<file path="config.mk">
export PLATFORM = ihp-sg13g2
export DESIGN_NAME = mips_imem_loader_flat
export DESIGN_NICKNAME = d
export VERILOG_FILES = /design/src/rtl/mips_imem_loader_if.sv /design/src/rtl/mips_imem_loader.sv /design/src/flat_wrapper.sv
export SDC_FILE = /design/constraint.sdc
export NUM_CORES = 1
export LEC_CHECK = 0
export BUFFER_PORTS_ARGS = -buffer_cell sg13g2_buf_1
export CAP_MARGIN = 20
export CORE_MARGIN = 18
export CORE_UTILIZATION = 52
export CTS_BUF_LIST = sg13g2_buf_2
export CTS_CLUSTER_DIAMETER = 200
export CTS_CLUSTER_SIZE = 5
export DETAILED_ROUTE_END_ITERATION = 7
export PLACE_DENSITY = 0.8
export SLEW_MARGIN = 30
export SYNTH_ARGS = -nofsm -noshare
export SYNTH_HDL_FRONTEND = slang
export SYNTH_SLANG_ARGS = --single-unit
</file>
<file path="constraint.sdc">
create_clock -name clk -period 1.2 [get_ports clk]
set_input_delay 0.18 -clock clk [delete_from_list [all_inputs] [get_ports clk]]
set_output_delay 0.18 -clock clk [all_outputs]
set_load 0.03 [all_outputs]
</file>
<file path="src/rtl/mips_imem_loader_if.sv">
// Loader data path: incoming instruction-word stream plus the instruction-memory write port.
interface mips_imem_loader_if #(
  parameter int ADDR_WIDTH = 8
);
  logic                  in_valid;
  logic                  in_ready;
  logic [31:0]           in_data;
  logic                  imem_we;
  logic [ADDR_WIDTH-1:0] imem_addr;
  logic [31:0]           imem_wdata;

  modport master (
    output in_valid, in_data,
    input  in_ready, imem_we, imem_addr, imem_wdata
  );

  modport slave (
    input  in_valid, in_data,
    output in_ready, imem_we, imem_addr, imem_wdata
  );
endinterface

</file>
<file path="src/rtl/mips_imem_loader.sv">
// Boot-time instruction-memory loader: streams words into imem, verifies an XOR checksum,
// then releases the core from reset after a fixed hold-off.
module mips_imem_loader #(
  parameter int ADDR_WIDTH     = 8,
  parameter int RELEASE_CYCLES = 4
) (
  input  logic                  clk,
  input  logic                  reset,
  input  logic                  start,
  input  logic [ADDR_WIDTH:0]   word_count,
  mips_imem_loader_if.slave     bus,
  output logic                  core_reset,
  output logic                  busy,
  output logic                  done,
  output logic                  error,
  output logic [ADDR_WIDTH:0]   words_loaded
);

  typedef enum logic [2:0] {IDLE, LOAD, CHECK, RELEASE, DONE, ERROR} state_t;

  localparam logic [ADDR_WIDTH:0] CAPACITY = {1'b1, {ADDR_WIDTH{1'b0}}};
  localparam logic [3:0]          REL_INIT = 4'(RELEASE_CYCLES - 1);

  state_t              state;
  logic [ADDR_WIDTH:0] count_q;
  logic [31:0]         acc;
  logic [3:0]          rel_cnt;
  logic                xfer;
  logic                length_ok;
  logic [ADDR_WIDTH:0] loaded_next;

  assign xfer        = bus.in_valid && bus.in_ready;
  assign length_ok   = (word_count != '0) && (word_count <= CAPACITY);
  assign loaded_next = words_loaded + {{ADDR_WIDTH{1'b0}}, 1'b1};

  // All outputs are registered; imem_we is a one-cycle pulse per accepted payload word.
  always_ff @(posedge clk or negedge reset) begin
    if (!reset) begin
      state          <= IDLE;
      count_q        <= '0;
      acc            <= '0;
      rel_cnt        <= '0;
      words_loaded   <= '0;
      core_reset     <= 1'b1;
      busy           <= 1'b0;
      done           <= 1'b0;
      error          <= 1'b0;
      bus.in_ready   <= 1'b0;
      bus.imem_we    <= 1'b0;
      bus.imem_addr  <= '0;
      bus.imem_wdata <= '0;
    end else begin
      bus.imem_we <= 1'b0;
      case (state)
        IDLE, DONE, ERROR: begin
          if (start) begin
            count_q      <= word_count;
            acc          <= '0;
            words_loaded <= '0;
            done         <= 1'b0;
            core_reset   <= 1'b1;
            if (length_ok) begin
              state        <= LOAD;
              error        <= 1'b0;
              busy         <= 1'b1;
              bus.in_ready <= 1'b1;
            end else begin
              state <= ERROR;
              error <= 1'b1;
            end
          end
        end
        LOAD: begin
          if (xfer) begin
            bus.imem_we    <= 1'b1;
            bus.imem_addr  <= words_loaded[ADDR_WIDTH-1:0];
            bus.imem_wdata <= bus.in_data;
            acc            <= acc ^ bus.in_data;
            words_loaded   <= loaded_next;
            if (loaded_next == count_q) begin
              state <= CHECK;
            end
          end
        end
        CHECK: begin
          // The word after the payload is the checksum and never reaches memory.
          if (xfer) begin
            bus.in_ready <= 1'b0;
            if (bus.in_data == acc) begin
              state   <= RELEASE;
              rel_cnt <= REL_INIT;
            end else begin
              state <= ERROR;
              error <= 1'b1;
              busy  <= 1'b0;
            end
          end
        end
        RELEASE: begin
          if (rel_cnt == 4'd0) begin
            state      <= DONE;
            core_reset <= 1'b0;
            done       <= 1'b1;
            busy       <= 1'b0;
          end else begin
            rel_cnt <= rel_cnt - 4'd1;
          end
        end
        default: state <= IDLE;
      endcase
    end
  end

endmodule

</file>
<file path="src/flat_wrapper.sv">
// flat-port wrapper written by rule: the top's interface ports become plain ports
module mips_imem_loader_flat 
#(
  parameter int ADDR_WIDTH     = 8,
  parameter int RELEASE_CYCLES = 4
)
  (clk, reset, start, word_count, core_reset, busy, done, error, words_loaded, bus_in_valid, bus_in_data, bus_in_ready, bus_imem_we, bus_imem_addr, bus_imem_wdata);
  mips_imem_loader_if #(.ADDR_WIDTH(ADDR_WIDTH)) bus_i ();
  input  logic clk;
  input  logic reset;
  input  logic start;
  input  logic [ADDR_WIDTH:0] word_count;
  output logic core_reset;
  output logic busy;
  output logic done;
  output logic error;
  output logic [ADDR_WIDTH:0] words_loaded;
  input wire logic [$bits(bus_i.in_valid)-1:0] bus_in_valid;
  input wire logic [$bits(bus_i.in_data)-1:0] bus_in_data;
  output wire logic [$bits(bus_i.in_ready)-1:0] bus_in_ready;
  output wire logic [$bits(bus_i.imem_we)-1:0] bus_imem_we;
  output wire logic [$bits(bus_i.imem_addr)-1:0] bus_imem_addr;
  output wire logic [$bits(bus_i.imem_wdata)-1:0] bus_imem_wdata;
  assign bus_i.in_valid = bus_in_valid;
  assign bus_i.in_data = bus_in_data;
  assign bus_in_ready = bus_i.in_ready;
  assign bus_imem_we = bus_i.imem_we;
  assign bus_imem_addr = bus_i.imem_addr;
  assign bus_imem_wdata = bus_i.imem_wdata;
  mips_imem_loader #(.ADDR_WIDTH(ADDR_WIDTH), .RELEASE_CYCLES(RELEASE_CYCLES)) u_core (.clk(clk), .reset(reset), .start(start), .word_count(word_count), .bus(bus_i), .core_reset(core_reset), .busy(busy), .done(done), .error(error), .words_loaded(words_loaded));
endmodule
</file>
== Word level (Yosys, flattened, before mapping) ==
Index checks and enable logic that the tools add are counted.

* Flip-flop bits (word level): 103
* Bits of input ports: 45
* Output and inout bits: 55
* Word-level logic and storage cells: 91

* Add/subtract/negate cells: 2
* $lt $le $gt $ge: 1
* Equal/unequal tests: 16
* Mux-type cells: 38
* Bitwise logic cells: 1
* Reductions and logical operators: 20

{| class="wikitable"
|+ Operators by type and width
! operator !! count
|-
| two-way mux 32 bit || 2
|-
| one-hot mux 32 bit (2 select lines) || 1
|-
| equality test 32 bit || 1
|-
| XOR 32 bit || 1
|-
| two-way mux 3 bit || 7
|-
| two-way mux 9 bit || 2
|-
| one-hot mux 9 bit (2 select lines) || 1
|-
| two-way mux 1 bit || 15
|-
| two-way mux 4 bit || 3
|-
| inequality test 2 x 1 -> 1 bit (second input constant) || 6
|-
| one-hot mux 3 bit (4 select lines) || 1
|-
| AND reduction 4 bit || 3
|-
| adder 9 x 1 -> 9 bit (second input constant) || 1
|-
| equality test 9 bit || 1
|-
| <= comparator 9 bit (second input constant) || 1
|-
| nonzero test 9 bit || 1
|-
| one-hot mux 1 bit (2 select lines) || 4
|-
| one-hot mux 4 bit (2 select lines) || 1
|-
| nonzero test 2 bit || 4
|-
| equality test 3 x 2 -> 1 bit (second input constant) || 2
|-
| equality test 3 bit (second input constant) || 2
|-
| inequality test 2 bit (second input constant) || 3
|-
| AND reduction 3 bit || 2
|-
| AND reduction 6 bit || 1
|-
| 10 further kinds || 12
|}

== Logic depth before layout (Yosys ltp) ==
Gate-level depths: netlist (run 1).

* Word-level depth: 5
* Depth in mapped cells: 9
* Depth with buffers taken out: 6

== Worst setup path before layout (run 1) ==
No wires, ideal clock.

* Path kind: register -> register
* Start: register u_core.words_loaded[0]
* End: register u_core.state[0]
* Library setup time: 0.119 ns
* Arrival: 1.294 ns
* Data required time: 1.081 ns
* Setup slack: -0.213 ns
* Cell stages (with the launch flop): 8
* Buffers on the path: 1
* Clock period less this slack: 1.413 ns
* Path through: dfrbpq_1 buf_16 nand4_1 o21ai_1 nand4_1 a221oi_1 a21oi_2 a21o_1

* Word-level cells in the longest chain between the ends: 4

{| class="wikitable"
|+ RTL lines
! item !! line !! RTL
|-
| start: declaration || mips_imem_loader.sv:16 || <nowiki>output logic [ADDR_WIDTH:0] words_loaded</nowiki>
|-
| start signal: assignment || mips_imem_loader.sv:79 || <nowiki>words_loaded <= loaded_next;</nowiki>
|-
| adder 9 x 1 -> 9 bit || mips_imem_loader.sv:34 || <nowiki>assign loaded_next = words_loaded + {{ADDR_WIDTH{1'b0}}, 1'b1};</nowiki>
|-
| equality test 9 bit || mips_imem_loader.sv:80 || <nowiki>if (loaded_next == count_q) begin</nowiki>
|-
| inequality test 2 x 1 -> 1 bit (no line) || - ||
|-
| AND reduction 5 bit (no line) || - ||
|-
| end signal: assignment || mips_imem_loader.sv:39 || <nowiki>state <= IDLE;</nowiki>
|-
| end signal: assignment || mips_imem_loader.sv:81 || <nowiki>state <= CHECK;</nowiki>
|-
| end signal: assignment || mips_imem_loader.sv:90 || <nowiki>state <= RELEASE;</nowiki>
|-
| end: declaration || mips_imem_loader.sv:24 || <nowiki>state_t state;</nowiki>
|}

Every way passes these cells.
A chain may end at the register's enable or synchronous reset.

== Worst setup path after layout (run 1) ==
* Start: register u_core.words_loaded[2]
* End: register u_core.state[0]

The elaborated chain is that of the path after synthesis.

==> results of run 1 <==
## cells in the mapped netlist (4+ instances only)
cell,instances
dfrbpq_1,103
a21oi_1,91
o21ai_1,63
nand2_1,46
inv_1,41
xnor2_1,38
buf_1,18
mux2_1,17
nor2_1,15
nand4_1,11
buf_2,10
nand3_1,10
nor2b_1,10
nand2b_1,8
nor4_1,8
and2_1,6
a21o_1,5
nor3_1,5
buf_8,4
## per-stage QoR
stage	instances	util	cell area, µm²
global placement	721	0.6056	10650
global route	774	0.6513	11460
CTS	758	0.6257	11010
finish	774	0.6513	11460
floorplan	535	-	9295
detailed placement	723	0.6064	10670
## layer usage
metal	vias up	GRT usage
Metal5	-	0
Metal4	0	0.007478
Metal3	193	0.1256
Metal2	2166	0.2536
Metal1	2374	-
## area by class of cell
class / count / share of cell area
multi-input cells: 352 / 0.3272
inverters: 44 / 0.02170
repair buffers: 249 / 0.1899
clock inverters: 9 / 0.004276
clock buffers: 17 / 0.01346
flip-flops and latches: 103 / 0.4435
## worst max-delay path: stages (launching register included)
cell      delay (ns)
dfrbpq_2        0.22
nand4_1         0.19
o21ai_1         0.15
nand4_1         0.15
a221oi_1        0.20
buf_2           0.13
a21oi_2         0.08
a21o_1          0.12
## cell usage in the layout (no fill, tap or decap), drive strengths merged
cell,synthesis,layout
dlygate4sd3,0,5
a21oi,92,92
xnor2,38,38
o21ai,63,63
mux2,20,20
xor2,2,2
nor2b,10,10
a21o,5,5
and4,3,3
nand4,11,11
nand2b,8,8
nor2,15,15
a22oi,2,2
dfrbpq,103,103
a221oi,3,3
nor3,5,5
nand2,46,46
nand3b,1,1
and3,1,1
and2,6,6
inv,44,53
nor4,8,8
nand3,10,10
buf,36,261
or2,3,3
## where the power goes
group / total (W) / switching [W] / internal, W
Clock: 0.00104 / 0.000741 / 0.000301
Combinational: 0.000203 / 0.000122 / 0.0000815
Sequential: 0.00452 / 0 / 0.00452
## cells by family after synthesis
| family | synth area share |
|---|---|
| buf+inv | 0.06995 |
| xor+xnor | 0.06252 |
| simple gates | 0.1186 |
| flops | 0.5434 |
| compound gates | 0.1659 |
| mux | 0.03966 |
## final timing paths
kind / to / from / slack [ns]
max in group asynchronous: u_core.bus.imem_addr[3]$_DFFE_PN0P_ / reset / 0.65
setup reg to reg: u_core.state[0]$_DFFE_PN0P_ / u_core.words_loaded[2]$_DFFE_PN0P_ / -0.15
hold / removal: u_core.count_q[1]$_DFFE_PN0P_ / word_count[1] / 0.05
setup / recovery: u_core.state[0]$_DFFE_PN0P_ / u_core.words_loaded[2]$_DFFE_PN0P_ / -0.15
hold reg to reg: u_core.bus.imem_wdata[0]$_DFFE_PN0P_ / u_core.bus.imem_wdata[0]$_DFFE_PN0P_ / 0.29
min in group asynchronous: u_core.error$_DFFE_PN0P_ / reset / 0.23
## sequential cells by signal (all words and copies together), names as in the netlist
register               cells
u_core.done                1
u_core.bus.imem_wdata     32
u_core.words_loaded        9
u_core.busy                1
u_core.bus.imem_addr       8
u_core.core_reset          1
u_core.acc                32
u_core.count_q             9
u_core.rel_cnt             4
u_core.error               1
u_core.state               3
u_core.bus.imem_we         1
u_core.bus.in_ready        1
## what timing repair did
item                                    CTS  global route
endpoints found under the setup margin   66            93
setup buffers                             9            11
hold buffers                              0             5
hold endpoints to repair                  0             5
gates resized for setup                  22            64
pin swaps                                18            25
==> metrics.md, run 1 <==
| Metric | Value |
|---|---|
| Status | finished, violations left |
| Failing checks | fanout limit, setup timing |
| WL Metal4 | 1337 µm |
| Worst hold margin | 0.05025 ns |
| First-pass GRT wire length | 30540 µm |
| Die W | 169.6 µm |
| Hold Path Depth | 2 |
| CTS tree | built |
| Initial DRC count | 363 |
| Max layer used | Metal4 |
| Final Skew | 0.01500 ns |
| 1st-pass router iterations | 5 |
| Gr usage total | 0.09258 |
| Final worst setup slack | -0.1503 ns |
| Routability cong. | 0.5113 |
| Metal2 WL | 11230 µm |
| Area of the multi-input gates | 3749 µm² |
| Die height | 169.6 µm |
| Clock Latency Late Sink | 0.34 ns |
| HPWL after DPL | 15470 µm |
| Tap cells | 0 |
| Max-slew headroom | 0.8823 |
| Initial Util | 0.5279 |
| VDD IR max | 7.697 mV |
| Setup TNS | -0.9228 ns |
| Total CTS buffers | 17 |
| # diodes | 0 |
| Crit Path Category | register to register |
| Count of final hold-check violations | 0 |
| Pwr dens | 503.3 nW/µm² |
| Maxcap violations | 0 |
| Share of cells above drive strength 1 | 0.1628 |
| Total chip power | 0.005766 W |
| Number of distinct library cells after synthesis | 32 |
| Routed wl Metal3 | 7675 µm |
| CTS root buffer | buf_2 |
| Static leakage | 446.2 nW |
| Number of nets with antenna violations after routing | 0 |
| Initial antenna violation count | 0 |
| DRT Wirelength | 20240 µm |
| Top-area cell type share of the netlist area | 0.5434 |
| Ys Warns | 1 |
| FF+latch area | 5080 µm² |
| Reg clk slew, reported paths | 0.08 ns |
| Fin crit period | 1.350 ns |
| Highest Clock Rate | 0.7406 GHz |
| RSZ-0062 raised after global routing | yes |
| Number of buffers added on ports | 99 |
| CP endpoint kind | register |
| Slew @ Worst Pin | 0.2951 ns |
| Area of the core | 17590 µm² |
| Required time worst endpoint | 1.43 ns |
| Place WS | -0.2887 ns |
| Mapped Avg Cell Area | 17.36 µm² |
| Layout area overhead | 23.37% |
| Syn_nets | 580 |
| Dominant cells by area after synthesis | dfrbpq_1 (54%), a21oi_1 (8.9%), o21ai_1 (6.2%) |
| Fin crit share | 1.125 |
| Crit start category | register |
| Syn Inst Count | 535 |
| Routed vias | 4733 |
| Pins over their slew limit | 0 |
| Vias in the first global route | 4635 |
| Maximum root-to-sink buffer count | 2 |
| Register-to-Register Path Depth | 7 |
| Largest net degree at the start of global routing | 17 |
| Setup Viol. Count Final | 9 |
| Biggest area consumer among synthesized cells | dfrbpq_1 |
| I/O pin count | 100 |
| Crit-path max FO | 4 |
| #FFs+latches synth | 103 |
| H-tree depth | 4 |
| Fill cells | 885 |
| Top_reg_cell synth | dfrbpq_1 |
| DR vias/cell | 6.115 |
| Die area | 28780 µm² |
| Final Net Count | 812 |
| Cell Area, Synth | 9286 µm² |
| Sequential area share after synthesis | 0.5434 |
| Standard-cell rows | 35 |
| CTS sink cnt | 103 |
| Routed len/inst | 26.15 µm |
| Pins over their fanout limit | 1 |
| HP Class | primary input to register |
| DRC viols | 0 |
| GRT Residual Overflow | 0 |
| Critical path data arrival time | 1.58 ns |
Power figures use the tool's default switching activity.
==> run 2: changes to the inputs <==
--- a/config.mk
+++ b/config.mk
@@ -7,6 +7,7 @@
 export LEC_CHECK = 0
 export BUFFER_PORTS_ARGS = -buffer_cell sg13g2_buf_1
 export CAP_MARGIN = 20
+export CORE_ASPECT_RATIO = 0.75
 export CORE_MARGIN = 18
 export CORE_UTILIZATION = 52
 export CTS_BUF_LIST = sg13g2_buf_2
==> metrics.md, run 2 (synthesized netlist as in run 1, its figures left out) <==
| Metric | Value |
|---|---|
| Biggest regs | u_core.acc: 32 flops, u_core.bus.imem_wdata: 32 flops |
| Number of nets with antenna violations after routing | 0 (unchanged) |
| Max-slew headroom | 0.8961 (+0.01374) |
| Final Net Count | 824 (+1.5%) |
| CTS root buffer | buf_2 |
| Placed cells | 726 (+0.41%) |
| Number of buffers added on ports | 99 (unchanged) |
| Clk pwr share | 0.179 (-0.002) |
| Final Skew | 0.01444 ns (-0.0005594 ns) |
| Share of cells above drive strength 1 | 0.1527 (-0.01012) |
| Fin crit period | 1.369 ns (+0.01877 ns) |
| Count of final hold-check violations | 0 (unchanged) |
| Pins over their fanout limit | 1 (unchanged) |
| Pwr dens | 494.1 nW/µm² (-1.8%) |
| Maximum root-to-sink buffer count | 2 (unchanged) |
| Setup TNS | -1.029 ns (-0.1063 ns) |
| Maxcap violations | 0 (unchanged) |
| Die area | 28880 µm² (+0.34%) |
| Area of the core | 17420 µm² (-0.98%) |
| Crit start category | register |
| Pins over their slew limit | 0 (unchanged) |
| Internal power | 0.004930 W (+0.55%) |
| Static leakage | 439.8 nW (-1.4%) |
| DRC viols | 0 (unchanged) |
| DRT Wirelength | 20450 µm (+1.0%) |
| CP max stage delay | 0.24 ns (+0.02 ns) |
| CTS tree | built |
| Fin crit share | 1.141 (+0.01564) |
| Setup Viol. Count Final | 9 (unchanged) |
| Initial DRC count | 400 (+10%) |
| Largest net degree at the start of global routing | 17 (unchanged) |
| Crit path cell chain | xnor2_1 -> nand4_1 -> nor4_2 -> a21oi_2 -> buf_1 -> nor4_2 -> nand2b_1 |
| Fill cells | 785 (-11%) |
| Initial Util | 0.5331 (+0.005224) |
| First-pass GRT wire length | 30410 µm (-0.45%) |
| H-tree depth | 4 (unchanged) |
| CP endpoint kind | register |
| VDD IR max | 7.838 mV (+1.8%) |
| 1st-pass router iterations | 4 (-1) |
| Crit Path Category | register to register |
| Sw Ratio | 0.1503 (+0.0007448) |
| Routed vias | 4788 (+1.2%) |
| Final worst setup slack | -0.1690 ns (-0.01877 ns) |
| Clock Latency Late Sink | 0.36 ns (+0.02 ns) |
| Crit-path max FO | 5 (+1) |
| RSZ-0062 raised after global routing | yes |
| Power share of the sequential group | 0.779 (-0.005) |
| Slew @ Worst Pin | 0.2606 ns (-0.03446 ns) |
| Final core occ | 0.6743 (+0.02301) |
| Worst path slowest cell | dfrbpq_1 |
| GRT Residual Overflow | 0 (unchanged) |
| Reg clk slew, reported paths | 0.09 ns (about the same) |
| DR vias/cell | 6.092 (-0.38%) |
| CTS sink cnt | 103 (unchanged) |
| Most common cell after layout, fill and taps aside | buf_1 |
| Vias in the first global route | 4656 (+0.45%) |
| Failing checks | fanout limit, setup timing |
| HP Class | primary input to register |
| Routability cong. | 0.5087 (-0.51%) |
| Status | finished, violations left |
| Comb pwr share | 0.042 (+0.007) |
| HPWL after DPL | 15410 µm (-0.38%) |
| Total CTS buffers | 17 (unchanged) |
| Layout Cells excl Fill | 786 (+1.6%) |
| Most common cell on crit path | nor4_2 |
| Die W | 190.3 µm (+12%) |
| I/O pin count | 100 (unchanged) |
| Tap cells | 0 (unchanged) |
| Gr usage total | 0.09094 (-0.001642) |
| Total net switching power | 0.0008724 W (+1.1%) |
| # diodes | 0 (unchanged) |
| Highest-count cells in the layout ignoring fill and taps | buf_1 (195), dfrbpq_1 (89), a21oi_1 (77) |
| Routed len/inst | 26.01 µm (-0.52%) |
| Standard-cell rows | 30 (-14%) |
| Required time worst endpoint | 1.44 ns (about the same) |
| Critical path data arrival time | 1.61 ns (+0.03 ns) |
| Die height | 151.7 µm (-11%) |
| Layout area overhead | 26.48% |
| Initial antenna violation count | 0 (unchanged) |
| Highest Clock Rate | 0.7304 GHz (-1.4%) |
## run 2: changes by cell type in the layout (fill, tap and decap cells not counted), sizes merged
cell	delta
dlygate4sd3	+12
## run 2: path summary, 6_finish.rpt
kind                       slack [ns]  depth (start not counted)                               endpoint                                   from
max reg2reg                     -0.17                          7          u_core.rel_cnt[1]$_DFFE_PN0P_             u_core.acc[11]$_DFFE_PN0P_
min reg2reg                      0.29                          2  u_core.bus.imem_wdata[30]$_DFFE_PN0P_  u_core.bus.imem_wdata[30]$_DFFE_PN0P_
max in group asynchronous        0.63                          3             u_core.acc[29]$_DFFE_PN0P_                                  reset
min                              0.04                          3  u_core.bus.imem_wdata[21]$_DFFE_PN0P_                        bus_in_data[21]
max                             -0.17                          7          u_core.rel_cnt[1]$_DFFE_PN0P_             u_core.acc[11]$_DFFE_PN0P_
min in group asynchronous        0.19                          1          u_core.core_reset$_DFFE_PN1P_                                  reset
## run 2: area by class of cell
class,instances,area [µm²],share of cell area
flip-flops and latches,103,5071,0.4318
clock buffers,17,154.2,0.01313
clock inverters,9,48.99,0.004171
inverters,44,248.6,0.02116
multi-input cells,352,3772,0.3212
repair buffers,261,2449,0.2086
## run 2: what timing repair did
item,in CTS,in global routing
endpoints found under the setup margin,73,85
pin swaps,24,23
resized for setup,10,63
hold endpoints to repair,5,11
hold buffers,5,12
setup buffers,6,12
## run 2: power groups by stage
stage          combinational, W  sequential [W]  clock [W]
5_1_grt                0.000264         0.00450    0.00118
4_1_cts                0.000213         0.00452    0.00105
3_3_place_gp           0.000196         0.00463          0
3_5_place_dp           0.000202         0.00463          0
2_1_floorplan         0.0000411         0.00463          0
6_report               0.000241         0.00452    0.00104
## run 2: worst max-delay path: cells and delay by family, from the launching register on
family                    cells  cell delay [ns]
AOI/OAI and AO/OA             1             0.16
xor gates and xnor gates      1             0.12
buffers and inverters         1             0.11
DFF                           1             0.24
and+or+nand+nor               4             0.64
## run 2: layer usage
| metal | vias to the layer above | GRT usage | wire, µm |
|---|---|---|---|
| Metal1 | 2405 | - | - |
| Metal2 | 2246 | 0.2249 | 10770 |
| Metal3 | 135 | 0.1458 | 9011 |
| Metal4 | 2 | 0.001839 | 655 |
| Metal5 | - | 0 | 13 |
## run 2: per-stage QoR
stage	worst slack [ns]	hold slack [ns]	total power [W]	cell area [µm²]
3_5_place_dp	-0.3636	0.2742	0.004830	10800
2_1_floorplan	-0.07727	0.2717	0.004672	9295
4_1_cts	-0.1135	0.003036	0.005779	11190
5_1_grt	-0.2804	0.001735	0.005952	11740
6_report	-0.1690	0.04307	0.005803	11740
3_3_place_gp	-0.3453	0.2710	0.004824	10800
==> run 3: changes to the inputs <==
--- a/config.mk
+++ b/config.mk
@@ -7,15 +7,17 @@
 export LEC_CHECK = 0
 export BUFFER_PORTS_ARGS = -buffer_cell sg13g2_buf_1
 export CAP_MARGIN = 20
+export CELL_PAD_IN_SITES_DETAIL_PLACEMENT = 1
+export CELL_PAD_IN_SITES_GLOBAL_PLACEMENT = 1
 export CORE_ASPECT_RATIO = 0.75
 export CORE_MARGIN = 18
-export CORE_UTILIZATION = 52
+export CORE_UTILIZATION = 41
 export CTS_BUF_LIST = sg13g2_buf_2
 export CTS_CLUSTER_DIAMETER = 200
 export CTS_CLUSTER_SIZE = 5
 export DETAILED_ROUTE_END_ITERATION = 7
-export PLACE_DENSITY = 0.8
-export SLEW_MARGIN = 30
+export PLACE_DENSITY_LB_ADDON = 0.1
+export SLEW_MARGIN = 25
 export SYNTH_ARGS = -nofsm -noshare
 export SYNTH_HDL_FRONTEND = slang
 export SYNTH_SLANG_ARGS = --single-unit
==> metrics.md, run 3 (synthesized netlist as in run 1, its figures left out) <==
| Metric | Value |
|---|---|
| CP endpoint kind | register |
| Vias in the first global route | 5228 (+12%) |
| Initial antenna violation count | 0 (unchanged) |
| Largest net degree at the start of global routing | 17 (unchanged) |
| Hold Path Depth | 3 (unchanged) |
| Pins over their fanout limit | 1 (unchanged) |
| Die area | 34890 µm² (+21%) |
| Worst path slowest cell | dfrbpq_1 |
| Fill cells | 1443 (+84%) |
| Static leakage | 588.9 nW (+34%) |
| HP Class | primary input to register |
| Max-slew headroom | 0.8832 (-0.01284) |
| Fin crit share | 1.192 (+0.05133) |
| Area of the core | 22270 µm² (+28%) |
| # diodes | 0 (unchanged) |
| Highest Clock Rate | 0.6990 GHz (-4.3%) |
| Total chip power | 0.005823 W (+0.35%) |
| Maximum root-to-sink buffer count | 2 (unchanged) |
| CTS tree | built |
| CP top delay family | simple AND/OR/NAND/NOR gates |
| Count of final hold-check violations | 0 (unchanged) |
| CTS root buffer | buf_2 |
| Maxcap violations | 0 (unchanged) |
| Internal power | 0.004910 W (-0.42%) |
| DRC viols | 0 (unchanged) |
| Placed cells | 753 (+3.7%) |
| Crit Path Category | register to register |
| Initial DRC count | 252 (-37%) |
| Clk pwr share | 0.183 (+0.004) |
| R2r endpoint | u_core.busy$_DFFE_PN0P_ |
| RSZ-0062 raised after global routing | yes |
| Final design area excluding fillers | 13140 µm² (+12%) |
| Pwr dens | 443.2 nW/µm² (-10%) |
| Total CTS buffers | 17 (unchanged) |
| Area of the multi-input gates | 4068 µm² (+7.8%) |
| Die W | 209.8 µm (+10%) |
| Worst hold margin | 0.02676 ns (-0.01632 ns) |
| Biggest regs | u_core.acc: 32 flops, u_core.bus.imem_wdata: 32 flops |
| CTS sink cnt | 103 (unchanged) |
| Setup Viol. Count Final | 52 (+43) |
| Final Skew | 0.01173 ns (-0.002706 ns) |
| RR Startpoint | u_core.acc[19]$_DFFE_PN0P_ |
| Status | finished, violations left |
| Clock Latency Late Sink | 0.37 ns (about the same) |
| Number of buffers added on ports | 99 (unchanged) |
| Total net switching power | 0.0009132 W (+4.7%) |
| H-tree depth | 4 (unchanged) |
| Share of cells above drive strength 1 | 0.2331 (+0.08046) |
| Comb pwr share | 0.041 (about the same) |
| Standard-cell rows | 34 (+13%) |
| Routed len/inst | 29.49 µm (+13%) |
| Flop-to-flop setup slack | -0.23 ns (-0.06 ns) |
| FF+latch area | 5062 µm² (-0.18%) |
| Hold_sp | bus_in_data[11] |
| Required time worst endpoint | 1.42 ns (-0.02 ns) |
| GRT Metal4 Usage | 0 (-0.001839) |
| Layout area overhead | 41.48% |
| Number of nets with antenna violations after routing | 0 (unchanged) |
| GRT Residual Overflow | 0 (unchanged) |
| Initial Util | 0.4170 (-0.1161) |
| Sw Ratio | 0.1568 (+0.006475) |
| Failing checks | fanout limit, setup timing |
| Power share of the sequential group | 0.776 (-0.003) |
| Final worst setup slack | -0.2306 ns (-0.06159 ns) |
| GR Metal3 Demand/Resource | 0.1450 (-0.0007392) |
| Layout Cells excl Fill | 815 (+3.7%) |
| Final Net Count | 853 (+3.5%) |
| Busiest layer in global routing | Metal2 |
| Routed vias | 4898 (+2.3%) |
| DRT Wirelength | 24040 µm (+18%) |
| Pins over their slew limit | 0 (unchanged) |
| I/O pin count | 100 (unchanged) |
| Die height | 166.3 µm (+9.6%) |
| Critical path data arrival time | 1.65 ns (+0.04 ns) |
| 1st-pass router iterations | 4 (unchanged) |
| HPWL after DPL | 17580 µm (+14%) |
| Metal2 Use GR | 0.1980 (-0.02692) |
| Highest-count cells in the layout ignoring fill and taps | buf_1 (216), dfrbpq_1 (94), o21ai_1 (63), a21oi_2 (63), inv_1 (50) |
| Crit path cell chain | xnor2_1 -> nand4_1 -> nor4_2 -> nand3_1 -> and4_1 -> a221oi_1 |
| Crit-path max FO | 3 (-2) |
| Gr usage total | 0.08435 (-0.006593) |
| Reg clk slew, reported paths | 0.09 ns (about the same) |
| DR vias/cell | 6.010 (-1.3%) |
| First-pass GRT wire length | 34610 µm (+14%) |
| Most common cell after layout, fill and taps aside | buf_1 |
| Dpl cell area | 11080 µm² (+2.5%) |
| Setup TNS | -3.292 ns (-2.263 ns) |
| Register-to-Register Path Depth | 6 (-1) |
| Routability cong. | 0.4891 (-3.9%) |
| Worst Hold Endpoint | u_core.acc[11]$_DFFE_PN0P_ |
| CP max stage delay | 0.26 ns (+0.02 ns) |
| Critical path buffers and inverters | 0 (-1) |
| Tap cells | 0 (unchanged) |
| Crit start category | register |
| VDD IR max | 5.317 mV (-32%) |
| Fin crit period | 1.431 ns (+0.06159 ns) |
| Slew @ Worst Pin | 0.2928 ns (+0.03220 ns) |
run 3: changes by cell type in the layout (fill, tap and decap cells not counted), sizes merged:
cell,before,now
buf,261,301
dlygate4sd3,17,6
run 3: metal layers:
metal,wire [µm],up-vias,part of all wire
Metal2,13010,2356,0.54
Metal4,294,2,0.012
Metal3,10710,72,0.45
Metal1,-,2468,-
Metal5,18,-,0.00075
run 3: how the worst max path moves through the flow:
| stage | endpoint | from | slack [ns] | cells past startpoint |
|---|---|---|---|---|
| floorplan | u_core.state[0]$_DFFE_PN0P_ | u_core.words_loaded[0]$_DFFE_PN0P_ | -0.08 | 7 |
| global placement | u_core.rel_cnt[1]$_DFFE_PN0P_ | bus_in_data[31] | -0.31 | 9 |
| detailed placement | u_core.rel_cnt[1]$_DFFE_PN0P_ | bus_in_data[7] | -0.34 | 9 |
| CTS | u_core.busy$_DFFE_PN0P_ | u_core.acc[28]$_DFFE_PN0P_ | -0.17 | 7 |
| global route | u_core.busy$_DFFE_PN0P_ | u_core.acc[19]$_DFFE_PN0P_ | -0.30 | 6 |
| finish | u_core.busy$_DFFE_PN0P_ | u_core.acc[19]$_DFFE_PN0P_ | -0.23 | 6 |
run 3: final cells by class:
type,instances,area share
Clock buffer,17,0.01174
Clock inverter,9,0.003729
Inverter,44,0.01892
Multi-Input combinational cell,352,0.3096
Sequential cell,103,0.3853
Timing Repair Buffer,290,0.2707
run 3: per-stage QoR:
stage | setup WS, ns | utilization
after floorplan | -0.07727 | -
after global placement | -0.3128 | 0.4974
after detailed placement | -0.3408 | 0.4974
after CTS | -0.1700 | 0.5123
after global routing | -0.2995 | 0.5899
final | -0.2306 | 0.5899
run 3: power by group through the flow:
stage,Sequential [W],Clock (W),Combinational [W]
4_1_cts,0.00451,0.00109,0.000217
3_3_place_gp,0.00463,0,0.000212
2_1_floorplan,0.00463,0,0.0000411
6_report,0.00452,0.00107,0.000239
5_1_grt,0.00450,0.00122,0.000264
3_5_place_dp,0.00463,0,0.000216
run 3: tightest hold or removal path, cell delays in order:
cell,delay (ns)
buf_1,0.08
a21oi_1,0.07
a21oi_1,0.03
run 3: what timing repair did:
item                       in CTS  in global routing
setup endpoints to repair      88                 83
resized for setup              14                173
setup buffers                   8                 24
hold buffers                    0                  6
hold endpoints to repair        0                  6
pin swaps                      18                 68
